===== src/rtl/pc_fetch.sv =====
// Program counter and instruction-fetch sequencer: fetches one word per request,
// holds it for decode until commit, then steps the PC. Optional feature macro: PC_MISALIGN_TRAP_EN.
module pc_fetch #(
  parameter logic [31:0] RESET_PC = 32'h0000_0000
) (
  input  logic        clk,
  input  logic        rst_n,
  output logic        imem_req,
  output logic [31:0] imem_addr,
  input  logic        imem_ack,
  input  logic [31:0] imem_rdata,
  output logic [31:0] instr,
  output logic        instr_valid,
  output logic [31:0] pc,
  input  logic        commit,
  input  logic [2:0]  branch,
  input  logic        zero,
  input  logic        less,
  input  logic [31:0] imm,
  input  logic [31:0] rs1,
  output logic [31:0] instret,
  output logic        trap
);

  localparam logic [31:0] NOP = 32'h0000_0013;

  typedef enum logic [1:0] {
    IDLE  = 2'd0,
    FETCH = 2'd1,
    EXEC  = 2'd2,
    TRAP  = 2'd3
  } state_t;

  state_t      state_reg, state_next;
  logic [31:0] pc_reg, pc_next;
  logic [31:0] instr_reg, instr_next;
  logic [31:0] instret_reg, instret_next;
  logic [31:0] target_pc;

  // Branch/jump target from the inputs sampled in the commit cycle.
  always_comb begin
    target_pc = pc_reg + 32'd4;
    case (branch)
      3'b001: target_pc = pc_reg + imm;
      3'b010: target_pc = (rs1 + imm) & ~32'h0000_0001;
      3'b100: if (zero)  target_pc = pc_reg + imm;
      3'b101: if (!zero) target_pc = pc_reg + imm;
      3'b110: if (less)  target_pc = pc_reg + imm;
      3'b111: if (!less) target_pc = pc_reg + imm;
      default: target_pc = pc_reg + 32'd4;
    endcase
  end

  always_comb begin
    state_next   = state_reg;
    pc_next      = pc_reg;
    instr_next   = instr_reg;
    instret_next = instret_reg;
    case (state_reg)
      IDLE: state_next = FETCH;
      FETCH: begin
        if (imem_ack) begin
          instr_next = imem_rdata;
          state_next = EXEC;
        end
      end
      EXEC: begin
        if (commit) begin
`ifdef PC_MISALIGN_TRAP_EN
          // A halfword-aligned target faults; pc keeps the faulting instruction.
          if (target_pc[1]) begin
            state_next = TRAP;
          end else begin
            pc_next      = target_pc;
            instret_next = instret_reg + 32'd1;
            state_next   = FETCH;
          end
`else
          pc_next      = target_pc & ~32'h0000_0003;
          instret_next = instret_reg + 32'd1;
          state_next   = FETCH;
`endif
        end
      end
      TRAP: state_next = TRAP;
      default: state_next = IDLE;
    endcase
  end

  always_ff @(posedge clk or negedge rst_n) begin
    if (!rst_n) begin
      state_reg   <= IDLE;
      pc_reg      <= RESET_PC;
      instr_reg   <= NOP;
      instret_reg <= 32'd0;
    end else begin
      state_reg   <= state_next;
      pc_reg      <= pc_next;
      instr_reg   <= instr_next;
      instret_reg <= instret_next;
    end
  end

  // Handshake outputs come straight from the state register so they never glitch.
  assign imem_req    = (state_reg == FETCH);
  assign instr_valid = (state_reg == EXEC);
  assign imem_addr   = pc_reg;
  assign pc          = pc_reg;
  assign instr       = instr_reg;
  assign instret     = instret_reg;
`ifdef PC_MISALIGN_TRAP_EN
  assign trap = (state_reg == TRAP);
`else
  assign trap = 1'b0;
`endif

endmodule


===== config.mk =====
export PLATFORM = ihp-sg13g2
export DESIGN_NAME = pc_fetch
export DESIGN_NICKNAME = d
export VERILOG_FILES = /design/src/rtl/pc_fetch.sv
export SDC_FILE = /design/constraint.sdc
export NUM_CORES = 1
export LEC_CHECK = 0
export BUFFER_PORTS_ARGS = -buffer_cell sg13g2_buf_2
export CORE_UTILIZATION = 50
export CTS_BUF_LIST = sg13g2_buf_4
export DETAILED_ROUTE_END_ITERATION = 6
export GPL_TIMING_DRIVEN = 0
export PLACE_DENSITY = 0.75
export SYNTH_ARGS = -nofsm -noshare
export SYNTH_HDL_FRONTEND = slang
export SYNTH_SLANG_ARGS = --single-unit
export TNS_END_PERCENT = 1

===== constraint.sdc =====
create_clock -name clk -period 5.4 [get_ports clk]
set_input_delay 0.54 -clock clk [delete_from_list [all_inputs] [get_ports clk]]
set_output_delay 0.54 -clock clk [all_outputs]
set_load 0.005 [all_outputs]

===== ihp-sg13g2_excerpts/config.mk =====
# From ihp-sg13g2/config.mk (excerpt)
# A value set with ?= is a default, which the design's own settings replace.
export DONT_USE_CELLS += \
sg13g2_lgcp_1 \
sg13g2_sighold \
sg13g2_slgcp_1 \
sg13g2_dfrbp_2
export IO_PLACER_V ?= Metal2
export IO_PLACER_H ?= Metal3
export MIN_ROUTING_LAYER    ?= Metal2
export MAX_ROUTING_LAYER    ?= Metal5

===== ihp-sg13g2_excerpts/tech.lef =====
# From ihp-sg13g2/lef/sg13g2_tech.lef (excerpt)
LAYER Metal1
  TYPE ROUTING ;
  DIRECTION HORIZONTAL ;
  PITCH 0.42 ;
  WIDTH 0.16 ;
END Metal1
LAYER Metal2
  TYPE ROUTING ;
  DIRECTION VERTICAL ;
  PITCH 0.48 ;
  WIDTH 0.20 ;
END Metal2
LAYER Metal3
  TYPE ROUTING ;
  DIRECTION HORIZONTAL ;
  PITCH 0.42 ;
  WIDTH 0.20 ;
END Metal3
LAYER Metal4
  TYPE ROUTING ;
  DIRECTION VERTICAL ;
  PITCH 0.48 ;
  WIDTH 0.20 ;
END Metal4
LAYER Metal5
  TYPE ROUTING ;
  DIRECTION HORIZONTAL ;
  PITCH 0.42 ;
  WIDTH 0.20 ;
END Metal5
# From ihp-sg13g2/lef/sg13g2_stdcell.lef (excerpt)
SITE CoreSite
  CLASS CORE ;
  SIZE 0.48 BY 3.78 ;
END CoreSite

===== ihp-sg13g2_excerpts/setRC.tcl =====
# From ihp-sg13g2/setRC.tcl (excerpt)
# Resistance in kohm and capacitance in pF, per um of wire. Final timing uses extracted values instead.
set_layer_rc -layer Metal2 -resistance 2.53519E-03 -capacitance 1.69121E-04
set_layer_rc -layer Metal3 -resistance 1.54329E-03 -capacitance 1.82832E-04
set_layer_rc -layer Metal4 -resistance 6.31424E-04 -capacitance 1.66454E-04
set_layer_rc -layer Metal5 -resistance 6.84051E-04 -capacitance 8.57431E-05
set_wire_rc -signal -resistance 2.07259E-03 -capacitance 1.73072E-04
set_wire_rc -clock -resistance 2.48603E-03 -capacitance 1.44812E-04

===== ihp-sg13g2_excerpts/cells.lib =====
/* Parts of the Liberty data used for synthesis and timing (excerpt, values as in the source). It
   holds, for a selection of cell families, the type with the most total area after synthesis of the
   first run. Some cells of the worst setup path after synthesis of the first run are included. Some
   of that path's arcs have their delay table, in full. Further tables are examples, with their
   first few index points only. Other cells, attributes and tables are omitted. */
/* ihp-sg13g2/lib/sg13g2_stdcell_typ_1p20V_25C.lib */
library (sg13g2_stdcell_typ_1p20V_25C) {
  delay_model : table_lookup;
  capacitive_load_unit (1,pf);
  leakage_power_unit : "1pW";
  time_unit : "1ns";
  voltage_unit : "1V";
  input_threshold_pct_fall : 50;
  input_threshold_pct_rise : 50;
  nom_temperature : 25;
  nom_voltage : 1.2;
  output_threshold_pct_fall : 50;
  output_threshold_pct_rise : 50;
  slew_lower_threshold_pct_fall : 20;
  slew_lower_threshold_pct_rise : 20;
  slew_upper_threshold_pct_fall : 80;
  slew_upper_threshold_pct_rise : 80;
  operating_conditions (sg13g2_stdcell_typ_1p20V_25C) {
    process : 1;
    temperature : 25;
    voltage : 1.2;
  }
  power_lut_template (POWER_7x7ds1) {
    variable_1 : input_transition_time;
    variable_2 : total_output_net_capacitance;
  }
  lu_table_template (TIMING_DELAY_7x7ds1) {
    variable_1 : input_net_transition;
    variable_2 : total_output_net_capacitance;
  }
  power_lut_template (passive_POWER_7x1ds1) {
    variable_1 : input_transition_time;
  }
  cell (sg13g2_dfrbpq_1) {
    area : 48.9888;
    cell_leakage_power : 510.516;
    pin (Q) {
      direction : "output";
      function : "IQ";
      max_capacitance : 0.3;
    }
    pin (CLK) {
      direction : "input";
      capacitance : 0.00276968;
      internal_power () {
        rise_power (passive_POWER_7x1ds1) {
          index_1 ("0.0186, 0.0966, 0.174");
          values ( \
            "0.0110468, 0.0106605, 0.0106869" \
          );
        }
      }
    }
    pin (D) {
      direction : "input";
      capacitance : 0.00141962;
    }
    pin (RESET_B) {
      direction : "input";
      capacitance : 0.00508666;
    }
    ff (IQ,IQN) {
      clear : "RESET_B'";
      clocked_on : "CLK";
      next_state : "D";
    }
  }
  cell (sg13g2_nand4_1) {
    area : 10.8864;
    pin (Y) {
      direction : "output";
      function : "!(A*B*C*D)";
      max_capacitance : 0.3;
      timing () {
        related_pin : "D";
        timing_sense : negative_unate;
        timing_type : combinational;
        cell_fall (TIMING_DELAY_7x7ds1) {
          index_1 ("0.0186, 0.0966, 0.174, 0.3294, 0.6408, 1.263, 2.5074");
          index_2 ("0.001, 0.0234, 0.039, 0.0648, 0.108, 0.18, 0.3");
          values ( \
            "0.0829563, 0.26089, 0.383439, 0.585524, 0.924268, 1.4886, 2.429", \
            "0.108794, 0.289985, 0.412895, 0.615797, 0.954387, 1.51909, 2.45905", \
            "0.1265, 0.313436, 0.436884, 0.639755, 0.978807, 1.54337, 2.48389", \
            "0.15249, 0.354015, 0.480567, 0.684932, 1.02435, 1.58912, 2.53059", \
            "0.187634, 0.422377, 0.557601, 0.77073, 1.11463, 1.68012, 2.62139", \
            "0.228723, 0.531543, 0.685669, 0.918641, 1.28188, 1.86062, 2.80524", \
            "0.284925, 0.693449, 0.885356, 1.15815, 1.56272, 2.18255, 3.1595" \
          );
        }
      }
    }
    pin (A) {
      direction : "input";
      capacitance : 0.00287103;
    }
    pin (B) {
      direction : "input";
      capacitance : 0.00301034;
    }
    pin (C) {
      direction : "input";
      capacitance : 0.00302907;
    }
    pin (D) {
      direction : "input";
      capacitance : 0.00299934;
    }
  }
  cell (sg13g2_nor2_2) {
    area : 10.8864;
    pin (Y) {
      direction : "output";
      function : "!(A+B)";
      max_capacitance : 0.3;
      timing () {
        related_pin : "A";
        timing_sense : negative_unate;
        timing_type : combinational;
        cell_rise (TIMING_DELAY_7x7ds1) {
          index_1 ("0.0186, 0.0966, 0.174, 0.3294, 0.6408, 1.263, 2.5074");
          index_2 ("0.001, 0.0234, 0.039, 0.0648, 0.108, 0.18, 0.3");
          values ( \
            "0.0393946, 0.106203, 0.15156, 0.226241, 0.351065, 0.55913, 0.905332", \
            "0.0627281, 0.136898, 0.183051, 0.258155, 0.383367, 0.591488, 0.938075", \
            "0.0745904, 0.16073, 0.209575, 0.286174, 0.411712, 0.620061, 0.966714", \
            "0.0886413, 0.198483, 0.254663, 0.338018, 0.468399, 0.678387, 1.02547", \
            "0.103554, 0.253653, 0.325128, 0.424193, 0.570256, 0.792368, 1.14477", \
            "0.12346, 0.326083, 0.422011, 0.551189, 0.728166, 0.984079, 1.36435", \
            "0.151259, 0.4223, 0.551574, 0.725507, 0.961217, 1.27751, 1.72753" \
          );
        }
      }
    }
    pin (A) {
      direction : "input";
      capacitance : 0.00580332;
    }
    pin (B) {
      direction : "input";
      capacitance : 0.00560432;
    }
  }
  cell (sg13g2_o21ai_1) {
    area : 9.072;
    cell_leakage_power : 126.64;
    pin (Y) {
      direction : "output";
      function : "!((A1+A2)*B1)";
      max_capacitance : 0.3;
    }
    pin (A1) {
      direction : "input";
      capacitance : 0.00337155;
    }
    pin (A2) {
      direction : "input";
      capacitance : 0.0033406;
    }
    pin (B1) {
      direction : "input";
      capacitance : 0.00320963;
    }
  }
  cell (sg13g2_xnor2_1) {
    area : 14.5152;
    cell_leakage_power : 194.767;
    pin (Y) {
      direction : "output";
      function : "!(A^B)";
      max_capacitance : 0.3;
      internal_power () {
        related_pin : "B";
        rise_power (POWER_7x7ds1) {
          index_1 ("0.0186, 0.0966, 0.174");
          index_2 ("0.001, 0.0234, 0.039");
          values ( \
            "0.00795466, 0.0079216, 0.00774113", \
            "0.00761747, 0.00777512, 0.00773681", \
            "0.00762305, 0.00778906, 0.00773407" \
          );
        }
      }
    }
    pin (A) {
      direction : "input";
      capacitance : 0.00562179;
    }
    pin (B) {
      direction : "input";
      capacitance : 0.00508831;
    }
  }
}

# After elaboration in Yosys (flattened, before gate mapping)
# Index checks and enable logic that the tools add are counted.
[totals] reg_bits=96 input_bits=105 out_inout_bits=131 word_cells=31
[classes] add_sub_neg=4 eq_ne=11 muxes=8 n_reduce_logical=4
[op_table] operator="$pmux W32 S6" n=1
[op_table] operator="$mux W32" n=4
[op_table] operator="$add A32 B32 Y32" n=2
[op_table] operator="$add A32 B1 Y32 const B" n=1
[op_table] operator="$add A32 B3 Y32 const B" n=1
[op_table] operator="$eq A3 B3 Y1 const B" n=4
[op_table] operator="$pmux W2 S4" n=1
[op_table] operator="$reduce_and A2 Y1" n=3
[op_table] operator="$eq A2 B2 Y1 const B" n=2
[op_table] operator="$mux W2" n=2
[op_table] operator="$ne A2 B1 Y1 const B" n=2
[op_table] operator="$eq A3 B1 Y1 const B" n=1
[op_table] operator="$eq A3 B2 Y1 const B" n=1
[op_table] operator="$eq A2 B1 Y1 const B" n=1
[op_table] operator="$logic_not A2 Y1" n=1

# Logic depth before layout (Yosys ltp)
# Gate-level depths: netlist of the first run.
[depth] ltp_word=3 mapped_depth=16 mapped_depth_nobuf=12

# Worst setup path after synthesis of the first run
# OpenSTA, ideal clock, no wires.
[synth_timing] path_type="in2reg" startpoint="input port commit" endpoint="register instret_reg[31], in the netlist instret[31]" setup_ps=122 arrival_ps=2373 required_ps=5278 path_slack_ps=2904 cell_stages=14 n_path_buf=2 path_cell_list="nand3b_1 > nor4_2 > and4_1 > nand4_1 > nor4_2 > and3_1 > buf_2 > and4_1 > buf_2 > nand2_2 > nor2_2 > and2_2 > nand3_1 > xnor2_1"
[synth_via] elab_chain_len=1
[synth_lines] item="from (decl)" line="15" rtl="input logic commit,"
[synth_lines] item="$reduce_and A2 Y1 (no source line)"
[synth_lines] item="to (signal assigned)" line="100" rtl="instret_reg <= instret_next;"
[synth_lines] item="to (decl)" line="37" rtl="logic [31:0] instret_reg, instret_next;"
# Every way passes these cells.
# A chain may end at the register's enable or synchronous reset.

# Worst setup path after layout of the first run
[layout_timing] startpoint="register pc_reg[2], in the netlist imem_addr[2]" endpoint="register pc_reg[31], in the netlist imem_addr[31]"
[layout_via] elab_chain_len=3 elab_cells_between_ends=7 classes_between="add/sub: 2; mux: 5"
[layout_lines] item="from (decl)" line="35" rtl="logic [31:0] pc_reg, pc_next;"
[layout_lines] item="from (signal assigned)" line="98" rtl="pc_reg <= pc_next;"
[layout_lines] item="$add A32 B32 Y32 or $add A32 B3 Y32 (tied branches)"
[layout_lines] item="$mux W32 (on tied branches)"
[layout_lines] item="$pmux W32 S6 (*)" line="43" rtl="case (branch)"
# Every way passes the cells marked *; elsewhere a longest branch is shown, timed or not.

# The excerpt's cells in the synthesized netlist of the first run
[synth_cells_by_type] lib_cell="dfrbpq_1" n=96 area_um2=4702.9
[synth_cells_by_type] lib_cell="xnor2_1" n=94 area_um2=1364.4
[synth_cells_by_type] lib_cell="o21ai_1" n=135 area_um2=1224.7
[synth_cells_by_type] lib_cell="nand4_1" n=22 area_um2=239.5
[synth_cells_by_type] lib_cell="nor2_2" n=1 area_um2=10.9
[synth_cells_by_type] lib_cell="other types (28)" n=848 area_um2=7966.2
[synth_cells_by_type] lib_cell="all cells" n=1196 area_um2=15508.7

# Worst setup path after synthesis of the first run, arc by arc
# OpenSTA, ideal clock, no wires.
[synth_launch] path_type="in2reg" input_arrival_ns=0.5400
[synth_arcs] lib_cell="nand3b_1" pins="B->Y" edge_in_out="rise->fall" input_slew_ns=0.0000 fanout=2 load_pF=0.0079 arc_delay_ns=0.0915 out_arrival_ns=0.6315
[synth_arcs] lib_cell="nor4_2" pins="C->Y" edge_in_out="fall->rise" input_slew_ns=0.0940 fanout=4 load_pF=0.0140 arc_delay_ns=0.1929 out_arrival_ns=0.8244
[synth_arcs] lib_cell="and4_1" pins="D->X" edge_in_out="rise->rise" input_slew_ns=0.1830 fanout=3 load_pF=0.0109 arc_delay_ns=0.2274 out_arrival_ns=1.0518
[synth_arcs] lib_cell="nand4_1" pins="D->Y" edge_in_out="rise->fall" input_slew_ns=0.0702 fanout=3 load_pF=0.0136 arc_delay_ns=0.2010 out_arrival_ns=1.2528
[synth_arcs] lib_cell="nor4_2" pins="C->Y" edge_in_out="fall->rise" input_slew_ns=0.1855 fanout=3 load_pF=0.0104 arc_delay_ns=0.1916 out_arrival_ns=1.4444
[synth_arcs] lib_cell="and3_1" pins="B->X" edge_in_out="rise->rise" input_slew_ns=0.1626 fanout=1 load_pF=0.0027 arc_delay_ns=0.1550 out_arrival_ns=1.5994
[synth_arcs] lib_cell="buf_2" pins="A->X" edge_in_out="rise->rise" input_slew_ns=0.0337 fanout=4 load_pF=0.0140 arc_delay_ns=0.0832 out_arrival_ns=1.6826
[synth_arcs] lib_cell="and4_1" pins="D->X" edge_in_out="rise->rise" input_slew_ns=0.0407 fanout=1 load_pF=0.0027 arc_delay_ns=0.1537 out_arrival_ns=1.8363
[synth_arcs] lib_cell="buf_2" pins="A->X" edge_in_out="rise->rise" input_slew_ns=0.0382 fanout=4 load_pF=0.0163 arc_delay_ns=0.0890 out_arrival_ns=1.9253
[synth_arcs] lib_cell="nand2_2" pins="B->Y" edge_in_out="rise->fall" input_slew_ns=0.0454 fanout=2 load_pF=0.0109 arc_delay_ns=0.0643 out_arrival_ns=1.9896
[synth_arcs] lib_cell="nor2_2" pins="A->Y" edge_in_out="fall->rise" input_slew_ns=0.0572 fanout=2 load_pF=0.0078 arc_delay_ns=0.0724 out_arrival_ns=2.0620
[synth_arcs] lib_cell="and2_2" pins="B->X" edge_in_out="rise->rise" input_slew_ns=0.0648 fanout=3 load_pF=0.0114 arc_delay_ns=0.1241 out_arrival_ns=2.1861
[synth_arcs] lib_cell="nand3_1" pins="C->Y" edge_in_out="rise->fall" input_slew_ns=0.0431 fanout=1 load_pF=0.0051 arc_delay_ns=0.0901 out_arrival_ns=2.2762
[synth_arcs] lib_cell="xnor2_1" pins="B->Y" edge_in_out="fall->fall" input_slew_ns=0.0753 fanout=1 load_pF=0.0014 arc_delay_ns=0.0970 out_arrival_ns=2.3732
[synth_path_end] arrival_ns=2.3732 required_ns=5.2776 path_slack_ns=2.9044

==> results.sh, run 1 <==
export IMPL_synth_seq_cells=96
export IMPL_hold_depth=1
export IMPL_gr_usage_all_layers=0.1200
export IMPL_synth_avg_cell_area_um2=12.97
export IMPL_arrival_ns=3.09
export IMPL_antenna_left=0
export IMPL_pin_count=236
export IMPL_dpl_instance_area_mm2=0.01786
export IMPL_fin_setup_tns_ns=0
export IMPL_drv_fanout=1
export IMPL_seq_area_frac_synth=0.3032
export IMPL_die_w_um=211.1
export IMPL_gp_congestion=0.5543
export IMPL_grt_pass1_vias=9129
export IMPL_p_int_uw=1870
export IMPL_path_class="reg2reg"
export IMPL_first_iter_violations=596
export IMPL_cts_sinks=96
export IMPL_nWellTaps=0
export IMPL_power_frac_clock=0.102
export IMPL_synth_area_mm2=0.01551
export IMPL_postSynthCellCount=1196
export IMPL_layout_common_cells="221 x buf_2, 198 x buf_1, 135 x o21ai_1"
export IMPL_core_area_mm2=0.03055
export IMPL_pre_cts_slack_ns=2.186
export IMPL_clock_latency_ns=0.31
export IMPL_start_util=0.5077
export IMPL_drv_slew=0
export IMPL_via_count=9361
export IMPL_dr_pass1_iters=5
export IMPL_min_from="instret[28]$_DFFE_PN0P_"
export IMPL_num_rows=46
export IMPL_dieArea_mm2=0.04457
export IMPL_grt_pass1_wl_um=62610
export IMPL_fin_cells=1488
export IMPL_design_area_mm2=0.01811
export IMPL_vias_per_cell=6.291
export IMPL_dp_cells=1471
export IMPL_crit_required_ns=5.57
export IMPL_finalSetupViolCount=0
export IMPL_slew_headroom=0.7568
export IMPL_grt_ovfl_total=0
export IMPL_skew_ns=0.01645
export IMPL_comb_power_share=0.419
export IMPL_violations="max-fanout violations"
export IMPL_wl_per_cell_um=27.51
export IMPL_hp_class="reg2reg"
export IMPL_min_period_over_period=0.5401
export IMPL_final_common_cell="buf_2"
export IMPL_grt_max_degree=17
export IMPL_cts_buffers=17
export IMPL_setup_ws_ns=2.484
export IMPL_nets=1595
export IMPL_drive_above_1_share=0.1647
export IMPL_synth_distinct_cells=33
export IMPL_drc_errors=0
export IMPL_cts_resized=0
export IMPL_hold_viol=0
export IMPL_p_leak_uw=0.8572
export IMPL_ff2ff_setup_slack_ns=2.48
export IMPL_power_switching_uw=885.9
export IMPL_die_h_um=211.1
export IMPL_h_tree_depth=4
export IMPL_crit_fanout=8
export IMPL_diodes=0
export IMPL_worst_pin_slew_ns=0.6099
export IMPL_layout_min_cycle_time_ns=2.916
export IMPL_power_share_sequential=0.479
export IMPL_cts_tree="done"
export IMPL_vdd_ir_drop_worst_mv=2.688
export IMPL_maxCapViolations=0
export IMPL_rr_worst_depth=15
export IMPL_switching_share=0.3213
export IMPL_root_buffer="buf_4"
export IMPL_setup_worst_path_start_class="register"
export IMPL_worstHoldEndpoint="instret[28]$_DFFE_PN0P_"
export IMPL_r2r_end="imem_addr[31]$_DFFE_PN0P_"
export IMPL_hpwlAfterDp_um=33690
export IMPL_cp_end_kind="register"
export IMPL_clk_pin_slew_ns=0.05
export IMPL_status="complete, but fails checks"
export IMPL_ctsHoldBuffers=0
export IMPL_powerDensity_mw_per_mm2=152.2
export IMPL_r2r_start="imem_addr[2]$_DFFE_PN0P_"
export IMPL_cts_setup_buffers=0
export IMPL_cts_buffer_depth=2
export IMPL_grt_setup_unrepaired="no"
export IMPL_fmax_mhz=342.9
export IMPL_post_route_util=0.5928
export IMPL_yosys_warnings=1
export IMPL_routed_wl_um=40930
export IMPL_synthFlopType="dfrbpq_1"
export IMPL_syn2layout_area_growth_pct=16.76
export IMPL_port_buffers=197
export IMPL_antenna_found_initial=0
## worst max path at each step
stage                        startpoint                   endpoint  slack [ns]  cells after the start
2_1_floorplan                    commit    instret[31]$_DFFE_PN0P_        2.90                     14
3_3_place_gp                     imm[2]  imem_addr[31]$_DFFE_PN0P_        2.32                     14
3_5_place_dp                     imm[2]  imem_addr[31]$_DFFE_PN0P_        2.19                     14
4_1_cts        imem_addr[2]$_DFFE_PN0P_  imem_addr[31]$_DFFE_PN0P_        2.49                     15
5_1_grt        imem_addr[2]$_DFFE_PN0P_  imem_addr[31]$_DFFE_PN0P_        2.18                     15
6_report       imem_addr[2]$_DFFE_PN0P_  imem_addr[31]$_DFFE_PN0P_        2.48                     15
## power by group through the flow
| stage | sequential, uW | combinational, uW | clock (uW) |
|---|---|---|---|
| 2_1_floorplan | 1310 | 684 | 0 |
| 3_3_place_gp | 1330 | 1080 | 0 |
| 3_5_place_dp | 1340 | 1130 | 0 |
| 4_1_cts | 1320 | 1140 | 287 |
| 5_1_grt | 1340 | 1270 | 307 |
| 6_report | 1320 | 1150 | 281 |
## stage by stage
stage | total power [uW] | hold slack [ns]
after floorplan | 1997 | 0.2680
after global placement | 2411 | 0.2776
after CTS | 2753 | 0.2971
after global routing | 2922 | 0.3016
final | 2757 | 0.2928
after detailed placement | 2470 | 0.2836
## cell families after synthesis
kind of cell,synth area share
and+or+nand+nor,0.2417
AOI/OAI and AO/OA,0.2023
buffers and inverters,0.09079
xor gates and xnor gates,0.1217
DFF,0.3032
muxes,0.03978
other,0.0004680
## metal layers
metal	wire, um	track usage	vias up
Metal2	19290	0.2843	4308
Metal1	-	-	4724
Metal4	2201	0.002980	4
Metal3	19420	0.2012	325
Metal5	16	0	-
## worst max-delay path: stages, from the launching register on
cell and delay [ns]:
dfrbpq_1 0.22, buf_2 0.10, buf_1 0.16, a22oi_1 0.12, nor3_1 0.17, o21ai_1 0.21
nor4_1 0.45, o21ai_1 0.30, nand2_1 0.16, a221oi_1 0.12, or3_1 0.17, buf_2 0.12
nand4_1 0.06, nand4_1 0.20, a21o_1 0.16, a22oi_1 0.07
## synthesized netlist by cell type (28+ instances only)
library cell	n	area (um^2)
a21o_1	34	431.8
a21oi_1	81	734.8
a221oi_1	35	508.0
buf_1	124	899.9
dfrbpq_1	96	4703
inv_1	48	261.3
mux2_1	34	616.9
nand2_1	110	798.3
nand3_1	43	390.1
nor2_1	101	733.0
nor3_1	28	254.0
o21ai_1	135	1225
xnor2_1	94	1364
xor2_1	36	522.5
## layout make-up
cell class	count	area [um^2]
Buffer	150	1147
Clock buffer	17	246.8
Fill cell	1764	12440
Inverter	48	261.3
Multi-Input combinational cell	901	9391
Sequential cell	96	4703
Tie cell	5	36.29
Timing Repair Buffer	271	2324
Power figures use the tool's default switching activity.
==> inputs of run 2 (changes only) <==
ABC_AREA = 1   (was not set)
PLACE_DENSITY = 0.76   (was 0.75)
clock period = 3.03 ns   (was 5.4 ns; I/O delays follow)
==> run 2 against run 1 <==
Against the previous run:
- the flow finishes with violations (max-fanout violations, negative setup slack)
- largest power group unchanged
- critical endpoint is now imem_addr[9]$_DFFE_PN0P_
- sequential share of layout area rose by 1.6 points
- final cell count rose by 1.5%
- die area decreased by 10%
- non-clock buffer count is 4 lower
==> results.sh, run 2 <==
export IMPL_h_tree_depth=4
export IMPL_setup_ws_ns=-0.1315
export IMPL_violations="max-fanout violations, negative setup slack"
export IMPL_antenna_left=0
export IMPL_ctsHoldBuffers=0
export IMPL_die_h_um=199.8
export IMPL_synth_seq_cells=96
export IMPL_ys_top_cells_by_area="dfrbpq_1 35%, nand2_1 15%, inv_1 6.9%, a21oi_1 5.1%, xnor2_1 4.7%"
export IMPL_synth_most_common_cell="nand2_1"
export IMPL_via_count=8420
export IMPL_skew_ns=0.01341
export IMPL_nWellTaps=0
export IMPL_wl_metal2_um=18560
export IMPL_first_iter_violations=535
export IMPL_diodes=0
export IMPL_gr_usage_all_layers=0.1135
export IMPL_routed_wl_metal4_um=2017
export IMPL_powerDensity_mw_per_mm2=309.3
export IMPL_post_route_util=0.6401
export IMPL_wl_metal3_um=15050
export IMPL_wl_per_cell_um=23.63
export IMPL_grt_pass1_vias=8094
export IMPL_hpwlAfterDp_um=27790
export IMPL_postSynthCellCount=1127
export IMPL_grt_pass1_wl_um=52470
export IMPL_drive_above_1_share=0.2131
export IMPL_layout_min_cycle_time_ns=3.161
export IMPL_crit_required_ns=3.22
export IMPL_nets=1618
export IMPL_hold_depth=2
export IMPL_syn2layout_area_growth_pct=25.77
export IMPL_maxCapViolations=0
export IMPL_cts_buffer_depth=2
export IMPL_arrival_ns=3.35
export IMPL_yosysTopAreaCellShare=0.3463
export IMPL_slowest_delay_ns=0.21
export IMPL_yosysTopAreaCell="dfrbpq_1"
export IMPL_vias_per_cell=5.572
export IMPL_holdWs_ns=0.1358
export IMPL_cts_tree="done"
export IMPL_seq_area_frac_synth=0.3463
export IMPL_setup_worst_path_start_class="register"
export IMPL_grt_setup_unrepaired="yes"
export IMPL_slew_headroom=0.8259
export IMPL_synth_common_cells="277 x nand2_1, 172 x inv_1, 96 x dfrbpq_1"
export IMPL_ff2ff_setup_slack_ns=-0.13
export IMPL_min_period_over_period=1.043
export IMPL_clock_latency_ns=0.31
export IMPL_p_leak_uw=0.6734
export IMPL_drc_errors=0
export IMPL_port_buffers=229
export IMPL_cts_buffers=17
export IMPL_final_common_cell="nand2_1"
export IMPL_fin_setup_tns_ns=-0.7933
export IMPL_dp_cells=1392
export IMPL_path_class="reg2reg"
export IMPL_drv_slew=0
export IMPL_fmax_mhz=316.3
export IMPL_clk_pin_slew_ns=0.05
export IMPL_vdd_ir_drop_worst_mv=13.05
export IMPL_cts_sinks=96
export IMPL_finalSetupViolCount=9
export IMPL_synth_distinct_cells=29
export IMPL_layout_common_cells="267 x nand2_1, 237 x buf_2, 175 x buf_1"
export IMPL_grt_max_degree=17
export IMPL_crit_fanout=4
export IMPL_hp_class="in2reg"
export IMPL_dr_pass1_iters=5
export IMPL_synth_avg_cell_area_um2=12.05
export IMPL_yosys_warnings=1
export IMPL_start_util=0.5090
export IMPL_dpl_instance_area_mm2=0.01592
export IMPL_design_area_mm2=0.01708
export IMPL_root_buffer="buf_4"
export IMPL_die_w_um=199.8
export IMPL_gp_congestion=0.5418
export IMPL_antenna_found_initial=0
export IMPL_status="complete, but fails checks"
export IMPL_pin_count=236
export IMPL_crit_top_cell="buf_1"
export IMPL_num_rows=43
export IMPL_cp_slowest_cell="dfrbpq_2"
export IMPL_fin_cells=1511
export IMPL_hold_viol=0
export IMPL_rr_worst_depth=39
export IMPL_drv_fanout=1
export IMPL_synthFlopType="dfrbpq_1"
export IMPL_routed_wl_um=35710
export IMPL_worst_pin_slew_ns=0.4364
export IMPL_core_area_mm2=0.02668
export IMPL_synth_area_mm2=0.01358
export IMPL_grt_ovfl_total=0
export IMPL_cp_end_kind="register"
export IMPL_dieArea_mm2=0.03992
-- run 2: report_power, final --
group | switching [uW] | total (uW) | internal [uW]
Sequential | 239 | 2510 | 2270
Combinational | 1190 | 2280 | 1100
Clock | 289 | 495 | 205
-- run 2: logic make-up after synthesis --
group / count (synthesis) / synth area share
buf+inv: 240 / 0.1053
flops: 96 / 0.3463
mux: 29 / 0.03875
simple gates: 534 / 0.3177
compound gates: 163 / 0.1230
xor+xnor: 64 / 0.06841
other cells: 1 / 0.0005344
-- run 2: through the flow --
stage	setup WS, ns	total power (uW)
final	-0.1315	5283
after global routing	-0.4397	5630
after CTS	-0.1237	5129
after detailed placement	-0.3055	4585
after global placement	-0.2230	4511
after floorplan	0.1152	3716
-- run 2: area by class of cell --
cell class	count	area, um^2
Clock buffer	17	246.8
Fill cell	1535	9602
Sequential cell	96	4708
Tie cell	5	36.29
Inverter	186	1047
Timing Repair Buffer	363	3146
Buffer	54	391.9
Multi-Input combinational cell	790	7504
-- run 2: worst max-delay path: cells and delay by family, from the launching register on --
family,cells,cell delay [ns]
buffers and inverters,29,1.93
AO/OA/AOI/OAI,3,0.31
AND/OR/NAND/NOR,7,0.58
flip-flops,1,0.21
-- run 2: path summary, 6_finish.rpt --
| check | start | end |
|---|---|---|
| max | imem_addr[2]$_DFFE_PN0P_ | imem_addr[9]$_DFFE_PN0P_ |
| min reg2reg | instret[31]$_DFFE_PN0P_ | instret[31]$_DFFE_PN0P_ |
| min in group asynchronous | rst_n | imem_addr[26]$_DFFE_PN0P_ |
| max reg2reg | imem_addr[2]$_DFFE_PN0P_ | imem_addr[9]$_DFFE_PN0P_ |
| min | imem_rdata[1] | instr[1]$_DFFE_PN1P_ |
| max in group asynchronous | rst_n | instr[7]$_DFFE_PN0P_ |
-- run 2: per-layer routing --
metal,vias up,track usage,share of wire
Metal3,312,0.1786,0.42
Metal1,4377,-,-
Metal4,14,0.003996,0.056
Metal2,3717,0.2821,0.52
Metal5,-,0,0.0023
-- run 2: what timing repair did --
item	4_1_cts	5_1_grt
setup buffers	58	54
gates cloned	0	0
setup endpoints to repair	5	16
gates resized for setup	7	34
pin swaps	19	33
==> inputs of run 3 (changes only) <==
HOLD_SLACK_MARGIN = 0.15   (was not set)
TNS_END_PERCENT = 100   (was 1)
clock period = 3.15 ns   (was 3.03 ns; I/O delays follow)
==> run 3 against run 2 <==
Against the previous run:
- the flow still finishes with violations (max-fanout violations, negative setup slack)
- global-route usage decreased by 0.17 points
- sequential share of layout area rose by 0.27 points
- power down 4.1%
- critical endpoint unchanged
- highest routed layer unchanged
==> results.sh, run 3 (synthesized netlist as in run 2, its figures left out) <==
export IMPL_grt_pass1_vias=7988
export IMPL_nWellTaps=0
export IMPL_worstHoldEndpoint="instr[22]$_DFFE_PN0P_"
export IMPL_grt_max_degree=17
export IMPL_grtUsagemetal3=0.1776
export IMPL_drc_errors=0
export IMPL_dr_pass1_iters=5
export IMPL_crit_fanout=6
export IMPL_slowest_delay_ns=0.21
export IMPL_core_area_mm2=0.02668
export IMPL_r2r_start="imem_addr[2]$_DFFE_PN0P_"
export IMPL_cp_slowest_cell="dfrbpq_2"
export IMPL_via_count=8271
export IMPL_cts_buffer_depth=2
export IMPL_wl_per_cell_um=23.56
export IMPL_first_iter_violations=579
export IMPL_routed_wl_um=35150
export IMPL_setup_worst_path_start_class="register"
export IMPL_skew_ns=0.01471
export IMPL_worst_pin_slew_ns=0.4064
export IMPL_drive_above_1_share=0.2125
export IMPL_pre_cts_slack_ns=-0.1855
export IMPL_maxCapViolations=0
export IMPL_hold_viol=0
export IMPL_antenna_found_initial=0
export IMPL_min_from="imem_rdata[22]"
export IMPL_drv_slew=0
export IMPL_violations="max-fanout violations, negative setup slack"
export IMPL_gr_usage_all_layers=0.1118
export IMPL_vias_per_cell=5.544
export IMPL_vdd_ir_drop_worst_mv=8.807
export IMPL_syn2layout_area_growth_pct=24.56
export IMPL_fmax_mhz=302.9
export IMPL_cts_tree="done"
export IMPL_ff2ff_setup_slack_ns=-0.15
export IMPL_cts_buffers=17
export IMPL_status="complete, but fails checks"
export IMPL_cp_end_kind="register"
export IMPL_grt_pass1_wl_um=51780
export IMPL_finalPower_uw=5068
export IMPL_crit_required_ns=3.34
export IMPL_clock_latency_ns=0.31
export IMPL_num_rows=43
export IMPL_r2r_end="imem_addr[9]$_DFFE_PN0P_"
export IMPL_die_h_um=199.8
export IMPL_rr_worst_depth=40
export IMPL_hp_class="in2reg"
export IMPL_dieArea_mm2=0.03992
export IMPL_hold_depth=2
export IMPL_port_buffers=229
export IMPL_grt_metal4_usage=0.003441
export IMPL_die_w_um=199.8
export IMPL_slew_headroom=0.8379
export IMPL_grt_ovfl_total=0
export IMPL_grt_busiest_layer="Metal2"
export IMPL_cts_sinks=96
export IMPL_crit_top_cell="buf_1"
export IMPL_powerDensity_mw_per_mm2=299.6
export IMPL_nets=1599
export IMPL_layout_common_cells="264 x nand2_1, 233 x buf_2, 169 x inv_1"
export IMPL_clk_pin_slew_ns=0.06
export IMPL_diodes=0
export IMPL_holdWs_ns=0.1896
export IMPL_globalRoutemetal2Util=0.2762
export IMPL_gp_congestion=0.5418
export IMPL_layout_min_cycle_time_ns=3.302
export IMPL_antenna_left=0
export IMPL_min_period_over_period=1.048
export IMPL_start_util=0.5090
export IMPL_h_tree_depth=4
export IMPL_hpwlAfterDp_um=27790
export IMPL_arrival_ns=3.49
export IMPL_finalSetupViolCount=6
export IMPL_path_class="reg2reg"
export IMPL_setup_ws_ns=-0.1516
export IMPL_root_buffer="buf_4"
export IMPL_grt_setup_unrepaired="yes"
export IMPL_p_leak_uw=0.6816
export IMPL_final_common_cell="nand2_1"
export IMPL_n_fill_cell=1540
export IMPL_pin_count=236
export IMPL_drv_fanout=1
-- run 3: power breakdown --
part / total (uW) / internal [uW] / switching (uW)
clock: 480 / 197 / 283
combinational: 2180 / 1040 / 1140
sequential: 2410 / 2180 / 230
total: 5070 / 3420 / 1650
-- run 3: worst max path at each step --
stage | start | endpoint | depth (start not counted)
after detailed placement | imem_addr[2]$_DFFE_PN0P_ | imem_addr[30]$_DFFE_PN0P_ | 44
after global routing | imem_addr[2]$_DFFE_PN0P_ | imem_addr[30]$_DFFE_PN0P_ | 45
after floorplan | imem_addr[2]$_DFFE_PN0P_ | imem_addr[30]$_DFFE_PN0P_ | 44
after global placement | imem_addr[2]$_DFFE_PN0P_ | imem_addr[30]$_DFFE_PN0P_ | 45
after CTS | imem_addr[2]$_DFFE_PN0P_ | imem_addr[22]$_DFFE_PN0P_ | 46
final | imem_addr[2]$_DFFE_PN0P_ | imem_addr[9]$_DFFE_PN0P_ | 40
-- run 3: timing repair --
| item | 4_1_cts | 5_1_grt |
|---|---|---|
| endpoints found under the setup margin | 4 | 12 |
| resized for setup | 5 | 27 |
| hold buffers | 3 | 1 |
| gates cloned | 0 | 0 |
| endpoints found under the hold margin | 3 | 1 |
| setup buffers | 34 | 56 |
| pin swaps | 14 | 44 |
-- run 3: per-layer routing --
layer	wire [um]	part of all wire	vias up
Metal1	-	-	4346
Metal2	18630	0.53	3671
Metal3	14980	0.43	252
Metal4	1534	0.044	2
Metal5	8	0.00023	-
-- run 3: metrics by stage --
stage / std cells / utilization / cell area [um^2] / TNS, ns
after CTS: 1446 / 0.6173 / 16470 / -0.01478
after global routing: 1492 / 0.6340 / 16920 / -2.446
after floorplan: 1131 / - / 13610 / 0
after global placement: 1360 / 0.5879 / 15690 / -0.2141
final: 1492 / 0.6340 / 16920 / -0.3921
after detailed placement: 1392 / 0.5966 / 15920 / -0.4957
-- run 3: area by class of cell --
type / instances / area [um^2] / area share
plain buffers: 54 / 391.9 / 0.02317
clock buffers: 17 / 246.8 / 0.01459
inverters: 186 / 1047 / 0.06189
multi-input cells: 790 / 7513 / 0.4442
flip-flops and latches: 96 / 4708 / 0.2783
tie cells: 5 / 36.29 / 0.002145
repair buffers: 344 / 2972 / 0.1757
-- run 3: worst max-delay path: cells and delay by family (launching register included) --
| kind | cells | cell delay (ns) |
|---|---|---|
| flip-flops | 1 | 0.21 |
| buffers and inverters | 30 | 2.02 |
| AO/OA/AOI/OAI | 3 | 0.31 |
| AND/OR/NAND/NOR | 7 | 0.63 |
